`src/rtl/mips_bus_arbiter.sv`:
```
// Two-master Avalon-MM arbiter sharing the MIPS memory port; whole-transaction grants.
// Latency: request in ARB -> slave strobe next cycle; zero-wait access takes 2 cycles.
// Backpressure: owner sees slave waitrequest, the other master is held with waitrequest=1.
// Optional: define MIPS_ARB_ROUND_ROBIN_EN for round-robin ties (default: m0 always wins ties).
module mips_bus_arbiter #(
    parameter int DATA_W = 32,
    parameter int ADDR_W = 32,
    parameter int CNT_W  = 16
) (
    input  logic                clk,
    input  logic                reset,
    input  logic [ADDR_W-1:0]   m0_address,
    input  logic                m0_read,
    input  logic                m0_write,
    input  logic [DATA_W-1:0]   m0_writedata,
    input  logic [DATA_W/8-1:0] m0_byteenable,
    output logic                m0_waitrequest,
    output logic [DATA_W-1:0]   m0_readdata,
    input  logic [ADDR_W-1:0]   m1_address,
    input  logic                m1_read,
    input  logic                m1_write,
    input  logic [DATA_W-1:0]   m1_writedata,
    input  logic [DATA_W/8-1:0] m1_byteenable,
    output logic                m1_waitrequest,
    output logic [DATA_W-1:0]   m1_readdata,
    output logic [ADDR_W-1:0]   s_address,
    output logic                s_read,
    output logic                s_write,
    output logic [DATA_W-1:0]   s_writedata,
    output logic [DATA_W/8-1:0] s_byteenable,
    input  logic                s_waitrequest,
    input  logic [DATA_W-1:0]   s_readdata,
    output logic [1:0]          grant,
    output logic [CNT_W-1:0]    m0_count,
    output logic [CNT_W-1:0]    m1_count
);

    localparam logic [1:0] ST_ARB  = 2'd0;
    localparam logic [1:0] ST_OWN0 = 2'd1;
    localparam logic [1:0] ST_OWN1 = 2'd2;

    logic [1:0] state;
    logic [1:0] state_nxt;
    logic       last;       // master that completed most recently (1 = m1)
    logic       req0;
    logic       req1;
    logic       done0;
    logic       done1;
    logic       tie_to_m1;

    assign req0  = m0_read | m0_write;
    assign req1  = m1_read | m1_write;
    assign done0 = (state == ST_OWN0) & req0 & ~s_waitrequest;
    assign done1 = (state == ST_OWN1) & req1 & ~s_waitrequest;

`ifdef MIPS_ARB_ROUND_ROBIN_EN
    // Give the tie to whichever master was not served last.
    assign tie_to_m1 = ~last;
`else
    // Fixed priority: the CPU always wins; last is tracked but not consulted.
    logic unused_last;
    assign tie_to_m1   = 1'b0;
    assign unused_last = last;
`endif

    // Next-state selection: arbitrate in ARB, release on completion or abandoned request.
    always_comb begin
        state_nxt = state;
        case (state)
            ST_ARB: begin
                if (req0 && req1)
                    state_nxt = tie_to_m1 ? ST_OWN1 : ST_OWN0;
                else if (req0)
                    state_nxt = ST_OWN0;
                else if (req1)
                    state_nxt = ST_OWN1;
                else
                    state_nxt = ST_ARB;
            end
            ST_OWN0: if (!req0 || !s_waitrequest) state_nxt = ST_ARB;
            ST_OWN1: if (!req1 || !s_waitrequest) state_nxt = ST_ARB;
            default: state_nxt = ST_ARB;
        endcase
    end

    // State, last-served flag and completion counters.
    always_ff @(posedge clk) begin
        if (reset) begin
            state    <= ST_ARB;
            last     <= 1'b1;
            m0_count <= '0;
            m1_count <= '0;
        end else begin
            state <= state_nxt;
            if (done0) begin
                m0_count <= m0_count + CNT_W'(1);
                last     <= 1'b0;
            end
            if (done1) begin
                m1_count <= m1_count + CNT_W'(1);
                last     <= 1'b1;
            end
        end
    end

    // Combinational routing: owner passes straight through, everyone else is stalled.
    always_comb begin
        s_address      = '0;
        s_read         = 1'b0;
        s_write        = 1'b0;
        s_writedata    = '0;
        s_byteenable   = '0;
        m0_waitrequest = 1'b1;
        m1_waitrequest = 1'b1;
        m0_readdata    = '0;
        m1_readdata    = '0;
        grant          = 2'b00;
        case (state)
            ST_OWN0: begin
                s_address      = m0_address;
                s_read         = m0_read;
                s_write        = m0_write;
                s_writedata    = m0_writedata;
                s_byteenable   = m0_byteenable;
                m0_waitrequest = s_waitrequest;
                m0_readdata    = s_readdata;
                grant          = 2'b01;
            end
            ST_OWN1: begin
                s_address      = m1_address;
                s_read         = m1_read;
                s_write        = m1_write;
                s_writedata    = m1_writedata;
                s_byteenable   = m1_byteenable;
                m1_waitrequest = s_waitrequest;
                m1_readdata    = s_readdata;
                grant          = 2'b10;
            end
            default: ;
        endcase
    end

endmodule

```
`config.mk`:
```
export PLATFORM = ihp-sg13g2
export DESIGN_NAME = mips_bus_arbiter
export DESIGN_NICKNAME = d
export VERILOG_FILES = /design/src/rtl/mips_bus_arbiter.sv
export SDC_FILE = /design/constraint.sdc
export NUM_CORES = 1
export LEC_CHECK = 0
export BUFFER_PORTS_ARGS = -buffer_cell sg13g2_buf_4
export CAP_MARGIN = 40
export CORE_MARGIN = 20
export CORE_UTILIZATION = 35
export DETAILED_ROUTE_END_ITERATION = 10
export GPL_TIMING_DRIVEN = 0
export PLACE_DENSITY = 0.82
export SLEW_MARGIN = 20
export SYNTH_ARGS = -nofsm -noshare
export SYNTH_HDL_FRONTEND = slang
export SYNTH_SLANG_ARGS = --single-unit
```
`constraint.sdc`:
```
create_clock -name clk -period 1 [get_ports clk]
set_input_delay 0.15 -clock clk [delete_from_list [all_inputs] [get_ports clk]]
set_output_delay 0.15 -clock clk [all_outputs]
set_load 0.01 [all_outputs]
```
`ihp-sg13g2_excerpts/config.mk`:
```
# Excerpt of ihp-sg13g2/config.mk
# A value set with ?= is a default, which the design's own settings replace.
export DONT_USE_CELLS += \
sg13g2_lgcp_1 \
sg13g2_sighold \
sg13g2_slgcp_1 \
sg13g2_dfrbp_2
export MIN_ROUTING_LAYER    ?= Metal2
export MAX_ROUTING_LAYER    ?= Metal5
```
`ihp-sg13g2_excerpts/tech.lef`:
```
# Excerpt of ihp-sg13g2/lef/sg13g2_tech.lef
LAYER Metal1
  TYPE ROUTING ;
  DIRECTION HORIZONTAL ;
  PITCH 0.42 ;
  WIDTH 0.16 ;
END Metal1
LAYER Metal2
  TYPE ROUTING ;
  DIRECTION VERTICAL ;
  PITCH 0.48 ;
  WIDTH 0.20 ;
END Metal2
LAYER Metal3
  TYPE ROUTING ;
  DIRECTION HORIZONTAL ;
  PITCH 0.42 ;
  WIDTH 0.20 ;
END Metal3
LAYER Metal4
  TYPE ROUTING ;
  DIRECTION VERTICAL ;
  PITCH 0.48 ;
  WIDTH 0.20 ;
END Metal4
LAYER Metal5
  TYPE ROUTING ;
  DIRECTION HORIZONTAL ;
  PITCH 0.42 ;
  WIDTH 0.20 ;
END Metal5
# Excerpt of ihp-sg13g2/lef/sg13g2_stdcell.lef
SITE CoreSite
  CLASS CORE ;
  SIZE 0.48 BY 3.78 ;
END CoreSite
```
`ihp-sg13g2_excerpts/setRC.tcl`:
```
# Excerpt of ihp-sg13g2/setRC.tcl
# kohm/um and pF/um, for estimates until the routed wires are extracted.
set_layer_rc -layer Metal2 -resistance 2.53519E-03 -capacitance 1.69121E-04
set_layer_rc -layer Metal3 -resistance 1.54329E-03 -capacitance 1.82832E-04
set_layer_rc -layer Metal4 -resistance 6.31424E-04 -capacitance 1.66454E-04
set_layer_rc -layer Metal5 -resistance 6.84051E-04 -capacitance 8.57431E-05
set_wire_rc -signal -resistance 2.07259E-03 -capacitance 1.73072E-04
set_wire_rc -clock -resistance 2.48603E-03 -capacitance 1.44812E-04
```
`ihp-sg13g2_excerpts/cells.lib`:
```
/* Parts of the Liberty data used for synthesis and timing (excerpt, values as in the source). It
   holds, for a selection of cell families, the type with the most instances after synthesis. It
   also covers part of the worst setup path after synthesis. Some of that path's arcs have their
   delay table, with only the index points near the path's slews and loads. Where several tables fit
   an arc's edges, the slowest sets its delay; tables that set no delay on this path are left out.
   Other cells, attributes and tables are omitted. */
/* ihp-sg13g2/lib/sg13g2_stdcell_typ_1p20V_25C.lib */
library (sg13g2_stdcell_typ_1p20V_25C) {
  delay_model : table_lookup;
  capacitive_load_unit (1,pf);
  leakage_power_unit : "1pW";
  time_unit : "1ns";
  voltage_unit : "1V";
  input_threshold_pct_fall : 50;
  input_threshold_pct_rise : 50;
  nom_temperature : 25;
  nom_voltage : 1.2;
  output_threshold_pct_fall : 50;
  output_threshold_pct_rise : 50;
  slew_lower_threshold_pct_fall : 20;
  slew_lower_threshold_pct_rise : 20;
  slew_upper_threshold_pct_fall : 80;
  slew_upper_threshold_pct_rise : 80;
  operating_conditions (sg13g2_stdcell_typ_1p20V_25C) {
    process : 1;
    temperature : 25;
    voltage : 1.2;
  }
  lu_table_template (TIMING_DELAY_7x7ds1) {
    variable_1 : input_net_transition;
    variable_2 : total_output_net_capacitance;
  }
  cell (sg13g2_a22oi_1) {
    area : 10.8486;
    cell_leakage_power : 138.865;
    pin (Y) {
      direction : "output";
      function : "!((A1*A2)+(B1*B2))";
    }
    pin (A1) {
      direction : "input";
      capacitance : 0.00310361;
    }
    pin (A2) {
      direction : "input";
      capacitance : 0.00309569;
    }
    pin (B1) {
      direction : "input";
      capacitance : 0.00303787;
    }
    pin (B2) {
      direction : "input";
      capacitance : 0.00301539;
    }
  }
  cell (sg13g2_and2_1) {
    area : 9.072;
    cell_leakage_power : 137.61;
    pin (X) {
      direction : "output";
      function : "(A*B)";
    }
    pin (A) {
      direction : "input";
      capacitance : 0.00254256;
    }
    pin (B) {
      direction : "input";
      capacitance : 0.00253612;
    }
  }
  cell (sg13g2_and4_2) {
    area : 16.3296;
    pin (X) {
      direction : "output";
      function : "(A*B*C*D)";
      timing () {
        related_pin : "C";
        timing_sense : positive_unate;
        timing_type : combinational;
        cell_rise (TIMING_DELAY_7x7ds1) {
          index_1 ("0.0186, 0.0966, 0.174");
          index_2 ("0.001, 0.0468, 0.078");
          values ( \
            "0.164102, 0.26281, 0.310518", \
            "0.193103, 0.292539, 0.340481", \
            "0.216531, 0.317117, 0.364783" \
          );
        }
      }
    }
    pin (A) {
      direction : "input";
      capacitance : 0.00237367;
    }
    pin (B) {
      direction : "input";
      capacitance : 0.00249258;
    }
    pin (C) {
      direction : "input";
      capacitance : 0.00249039;
    }
    pin (D) {
      direction : "input";
      capacitance : 0.0024971;
    }
  }
  cell (sg13g2_dfrbpq_1) {
    area : 48.9888;
    pin (Q) {
      direction : "output";
      function : "IQ";
      timing () {
        related_pin : "CLK";
        timing_sense : non_unate;
        timing_type : rising_edge;
        cell_rise (TIMING_DELAY_7x7ds1) {
          index_1 ("0.0186, 0.0966");
          index_2 ("0.0234, 0.039, 0.0648");
          values ( \
            "0.221556, 0.264872, 0.336742", \
            "0.259702, 0.303134, 0.374646" \
          );
        }
      }
    }
    pin (CLK) {
      direction : "input";
      capacitance : 0.00276968;
    }
    pin (D) {
      direction : "input";
      capacitance : 0.00141962;
    }
    pin (RESET_B) {
      direction : "input";
      capacitance : 0.00508666;
    }
    ff (IQ,IQN) {
      clear : "RESET_B'";
      clocked_on : "CLK";
      next_state : "D";
    }
  }
  cell (sg13g2_inv_1) {
    area : 5.4432;
    cell_leakage_power : 63.0032;
    pin (Y) {
      direction : "output";
      function : "!(A)";
    }
    pin (A) {
      direction : "input";
      capacitance : 0.00286745;
    }
  }
  cell (sg13g2_mux2_1) {
    area : 18.144;
    pin (X) {
      direction : "output";
      function : "(!S*A0)+(S*A1)";
      timing () {
        related_pin : "S";
        timing_sense : negative_unate;
        timing_type : combinational;
        when : "(A0 * !A1)";
        cell_fall (TIMING_DELAY_7x7ds1) {
          index_1 ("0.0186, 0.0966, 0.174, 0.3294");
          index_2 ("0.001, 0.0234");
          values ( \
            "0.138607, 0.204684", \
            "0.171992, 0.237997", \
            "0.193266, 0.259153", \
            "0.223782, 0.289763" \
          );
        }
      }
    }
    pin (A0) {
      direction : "input";
      capacitance : 0.00278055;
    }
    pin (A1) {
      direction : "input";
      capacitance : 0.00288461;
    }
    pin (S) {
      direction : "input";
      capacitance : 0.00505031;
    }
  }
  cell (sg13g2_nand3_1) {
    area : 9.072;
    pin (Y) {
      direction : "output";
      function : "!(A*B*C)";
      timing () {
        related_pin : "C";
        timing_sense : negative_unate;
        timing_type : combinational;
        cell_fall (TIMING_DELAY_7x7ds1) {
          index_1 ("0.0186, 0.0966, 0.174");
          index_2 ("0.001, 0.0234");
          values ( \
            "0.0571511, 0.192513", \
            "0.0828929, 0.223763", \
            "0.099889, 0.250183" \
          );
        }
      }
    }
    pin (A) {
      direction : "input";
      capacitance : 0.00287977;
    }
    pin (B) {
      direction : "input";
      capacitance : 0.00300949;
    }
    pin (C) {
      direction : "input";
      capacitance : 0.00297917;
    }
  }
  cell (sg13g2_nor4_2) {
    area : 21.7728;
    pin (Y) {
      direction : "output";
      function : "!(A+B+C+D)";
      timing () {
        related_pin : "C";
        timing_sense : negative_unate;
        timing_type : combinational;
        cell_rise (TIMING_DELAY_7x7ds1) {
          index_1 ("0.174, 0.3294, 0.6408");
          index_2 ("0.001, 0.0468");
          values ( \
            "0.13108, 0.416917", \
            "0.153907, 0.466131", \
            "0.184139, 0.555214" \
          );
        }
      }
    }
    pin (A) {
      direction : "input";
      capacitance : 0.00575888;
    }
    pin (B) {
      direction : "input";
      capacitance : 0.00571716;
    }
    pin (C) {
      direction : "input";
      capacitance : 0.00567206;
    }
    pin (D) {
      direction : "input";
      capacitance : 0.00553397;
    }
  }
}
```
Word level (Yosys, flattened, before mapping). Cells that the tools add are included.

Bits in registers: 34. Input port bits: 175. Output and inout bits: 170. Word-level logic and storage cells: 40.

$add $sub $neg: 2. Equality and inequality tests: 4. Mux-type cells: 16. Bitwise operators: 7. Reductions and logical operators: 8.

Operator list (count): $pmux 32 s2 (2); $mux 32 (2); $add 16x1->16 const B (2); $mux 2 (5); $pmux 4 s2 (1); $pmux 2 s3 (1); $and 1x1->1 (4); $ne 2x1->1 const B (2); $pmux 1 s2 (2); $pmux 2 s2 (1); $logic_not 1->1 (3); $eq 2x1->1 const B (1); $eq 2x2->1 const B (1); $logic_not 2->1 (1); $logic_or 1x1->1 (2); $mux 1 (2); $or 1x1->1 (2); $reduce_and 2->1 (1); $logic_and 1x1->1 (1); $not 1->1 (1).

Depth between registers and ports, before layout.
Word-level depth: 5. Gate-level depth with buffers: 6. Depth with buffers taken out: 5.

Least setup slack after synthesis. No wires, ideal clock.

Path kind: register to register. Start point: reg m1_count[6]. End point: reg m1_count[12]. Data arrival time: 0.979 ns. Slack: -0.101 ns. Cell stages (with the launch flop): 5. Buffers on the path: 0. Clock period less this slack: 1.101 ns. Cell sequence: dfrbpq_1 -> and4_2 -> nand3_1 -> nor4_2 -> mux2_1.

Cells in the longest elaborated chain, start to end: 1.

Ends and longest elaborated chain: start: declaration (line 35) `output logic [CNT_W-1:0] m1_count`; start signal: assignment (line 100) `m1_count <= m1_count + CNT_W'(1);`; $add 16x1->16 (line 100).

Every way passes these cells. A chain may end at the register's enable or synchronous reset.

Worst setup path after layout.
Start point: reg state[1]. End point: out s_address[31].

Cells in the longest elaborated chain, start to end: 2. Elaborated cells on any way between the ends: 3. Classes of those cells: eq/ne: 2; mux: 1.

Ends and longest elaborated chain: start: declaration (line 42) `logic [1:0] state;`; start signal: assignment (line 94) `state <= state_nxt;`; $eq 2x2->1 or $eq 2x1->1 (tied branches) (line 118) `case (state)`; $pmux 32 s2 (*) (line 118); end: declaration (line 26) `output logic [ADDR_W-1:0] s_address,`.

Every way passes the cells marked *; elsewhere a longest branch is shown, timed or not.

Cells and area after synthesis, for the excerpt's cell types.
Instances and area: inv_1 (count 81, area 440.9 sq um); a22oi_1 (count 70, area 759.4 sq um); and2_1 (count 68, area 616.9 sq um); dfrbpq_1 (count 34, area 1665.6 sq um); mux2_1 (count 17, area 308.4 sq um); nand3_1 (count 7, area 63.5 sq um); nor4_2 (count 6, area 130.6 sq um); and4_2 (count 1, area 16.3 sq um); other types (23) (count 154, area 1424.3 sq um); all cells (count 438, area 5426.0 sq um).

Cell delays on the worst setup path before layout. No wires, ideal clock.

Path kind: register to register. Launch clock arrival: 0.0000 ns.

Arc by arc: dfrbpq_1 (pins CLK->Q, edges rise->rise, input transition 0.0000 ns, load capacitance 0.0235 pF, arc delay 0.2127 ns); and4_2 (pins C->X, edges rise->rise, input transition 0.1035 ns, load capacitance 0.0119 pF, arc delay 0.2189 ns); nand3_1 (pins C->Y, edges rise->fall, input transition 0.0597 ns, load capacitance 0.0226 pF, arc delay 0.2039 ns); nor4_2 (pins C->Y, edges fall->rise, input transition 0.2094 ns, load capacitance 0.0051 pF, arc delay 0.1624 ns); mux2_1 (pins S->X, edges rise->fall, input transition 0.1248 ns, load capacitance 0.0014 pF, arc delay 0.1810 ns).

Data arrival time: 0.9788 ns. Data required time: 0.8782 ns. Slack: -0.1006 ns.

==> run summary <==
DR DRC count - 0
First-pass GRT wire length - 43900 µm
Relative slew slack - 0.888
Gr usage total - 0.156
DP Wirelength - 26600 µm
Clock Tree Buf Depth - 2
Tmin final - 1.46 ns
Post-synth top area share - 0.307
Comb power frac - 0.424
Starting Density - 0.361
Setup-failing EPs final - 170
Worst IR Drop VDD - 8520 µV
Synth warn - 1
CTS tree - built
Vias in the first global route - 4918
GPL Wtd Cong - 0.734
Fill count - 367
Worst-margin pin slew - 0.280 ns
XOR/XNOR share of the synthesized area - 0.0187
Simple-gate share of the synthesized area - 0.311
Hold buffers post-CTS - 0
Crit path DAT - 1.31 ns
DR iter-0 viols - 512
CTS Root Cell - buf_4
Worst hold-check path type - primary input to flip-flop
Psw - 1.06 mW
Gr ovfl total - 0
Synthesized area - 5430 µm²
Max-fanout violation count - 0
Layout area overhead - 147%
WL/cell - 39.6 µm
Initial antenna violation count - 0
Buffers on Ports - 342
Overall Power - 4.48 mW
I/O pin count - 345
Share of layout cells above drive strength 1 - 0.527
Final slew viol count - 0
Post-route clock period utilization - 1.46
Largest family of logic cells by synthesized area - simple AND/OR/NAND/NOR gates
Main area contributors after synthesis - dfrbpq_1, a22oi_1, and2_1
Core Footprint - 15000 µm²
Clock group share of total power - 0.161
Status - finished, violations left
Register area - 1690 µm²
Fin cells - 903
Switching part of the total - 0.238
CTS sink cnt - 34
Largest net degree at the start of global routing - 9
Critical Path RT - 0.85 ns
Die Wd - 165 µm
RSZ-0062 raised after global routing - yes
Crit Path Max Fanout - 7
Num CTS Buffers - 9
F_max - 0.683 GHz
Multi-input logic area - 3100 µm²
Post-synthesis sequential area ratio - 0.307
Multiplexer area fraction after synthesis - 0.0568
Clock latency on the worst-skew pair - 0.22 ns
Synth area leader - dfrbpq_1
Routed vias - 5426
Worst-path clk slew - 0.04 ns
Synthesized area per cell - 12.4 µm²
Die area - 27100 µm²
LEAKAGE - 329 nW
Syn Inst Count - 438
Nets - 1073
N_taps - 0
PwrDens - 334 nW/µm²
Seq pwr share - 0.415
Critical path startpoint category - flip-flop
# diodes - 0
#FFs+latches synth - 34
Router iterations before antenna repair - 4
Violated checks - setup timing
Fin worst setup slack - -0.463 ns
Die Height - 165 µm
Mean number of vias per cell - 6.01
Netlist cell types - 31
DRT Wirelength - 35800 µm
Placed cell count - 845
Fin Setup TNS - -53.82 ns
Final Hold Fails - 0
CTS H-tree depth - 3
Internal - 3.41 mW
Rows - 32
Compound-Gate Fraction of Synth Area - 0.168
Critical path class - flip-flop to output pin
Layout Skew - 0.00818 ns
Max-cap violations - 0
CP endpoint kind - output pin
Post-route ant nets - 0
## through the flow
stage | util | setup slack [ns] | cell area (µm²) | hold slack (ns)
CTS | 0.828 | -0.346 | 12400 | 0.154
global route | 0.892 | -0.510 | 13400 | 0.151
floorplan | - | -0.0435 | 5760 | 0.266
finish | 0.892 | -0.463 | 13400 | 0.161
global placement | 0.713 | -0.245 | 10700 | 0.273
detailed placement | 0.728 | -0.664 | 11000 | 0.290
## registers in the layout (all words and copies together) (netlist names)
name and cells:
state 2, m1_count 16, m0_count 16
## synthesized netlist by cell type
master	count
inv_1	81
a22oi_1	70
and2_1	68
dfrbpq_1	34
nor2_1	29
buf_1	28
mux2_1	17
nor2b_1	17
a21oi_1	9
nand4_1	9
o21ai_1	8
nand3_1	7
nor3_1	7
nor4_2	6
buf_2	5
nand2_1	5
xnor2_1	5
and4_1	4
nor4_1	4
or3_1	4
buf_4	3
nand2b_1	3
nand3b_1	3
or2_1	3
nor2b_2	2
xor2_1	2
and4_2	1
inv_2	1
nand2b_2	1
or4_1	1
tiehi	1
## logic make-up (layout without fill, tap and decap cells)
group                  Yosys count  count (layout)
AND/OR/NAND/NOR                174             174
other                            1              34
flip-flops                      34              34
AO/OA/AOI/OAI                   87              87
XOR/XNOR                         7               7
multiplexers                    17              17
buffers and inverters          118             550
## timing repair
action / 4_1_cts / 5_1_grt
setup buffers: 27 / 22
pin swaps: 32 / 53
resized for setup: 156 / 96
setup endpoints to repair: 162 / 167
## cells in the final DEF, fill, tap and decap left out
cell type / n
tiehi: 34
nor3_2: 7
and4_1: 4
buf_16: 24
nand2b_1: 3
nand2_1: 5
or2_1: 3
xor2_1: 2
a21oi_1: 5
inv_1: 79
inv_4: 1
nor2b_1: 17
and4_2: 1
buf_1: 36
o21ai_1: 8
nand3_1: 7
xnor2_1: 5
a22oi_1: 70
nand4_1: 9
inv_2: 8
buf_4: 296
or4_1: 1
dfrbpq_1: 21
buf_2: 18
nand3b_1: 3
mux2_1: 17
or3_1: 4
and2_2: 7
nor2_1: 29
a21oi_2: 4
dfrbpq_2: 13
buf_8: 88
nand2b_2: 1
and2_1: 61
nor2b_2: 2
nor4_2: 6
nor4_1: 4
## per-layer routing
| metal | wire length, µm | global-route usage |
|---|---|---|
| Metal3 | 14200 | 0.224 |
| Metal2 | 18300 | 0.407 |
| Metal5 | 38 | 0 |
| Metal4 | 3210 | 0.0151 |
## critical path, stage by stage, from the launching register on
cell      delay (ns)
dfrbpq_2        0.21
nor2b_2         0.18
buf_16          0.11
buf_16          0.07
buf_16          0.07
buf_1           0.09
buf_8           0.08
a22oi_1         0.08
inv_1           0.10
buf_8           0.10
## layout make-up
class                           instances  area share
Buffer                                 30      0.0379
Clock buffer                           10      0.0103
Clock inverter                          6     0.00243
Inverter                               82      0.0347
Multi-Input combinational cell        285       0.231
Sequential cell                        34       0.126
Tie cell                               34      0.0184
Timing Repair Buffer                  422       0.539
## power groups by stage
| stage | Clock [mW] | Combinational (mW) | Sequential, mW |
|---|---|---|---|
| 2_1_floorplan | 0 | 0.369 | 1.88 |
| 3_3_place_gp | 0 | 1.21 | 1.88 |
| 3_5_place_dp | 0 | 1.27 | 1.88 |
| 4_1_cts | 0.720 | 1.57 | 1.86 |
| 5_1_grt | 0.793 | 1.96 | 1.86 |
| 6_report | 0.719 | 1.90 | 1.86 |
## final timing paths
| path | startpoint | endpoint | slack [ns] | cells past startpoint |
|---|---|---|---|---|
| min | s_waitrequest | m0_count[1]$_SDFFE_PP0P_ | 0.16 | 4 |
| max | state[1]$_SDFFE_PP0P_ | s_address[31] | -0.46 | 9 |
| max reg2reg | state[1]$_SDFFE_PP0P_ | m1_count[8]$_SDFFE_PP0P_ | -0.41 | 10 |
| min reg2reg | m0_count[4]$_SDFFE_PP0P_ | m0_count[4]$_SDFFE_PP0P_ | 0.33 | 2 |
No activity file was read; power rests on OpenSTA's default activity.
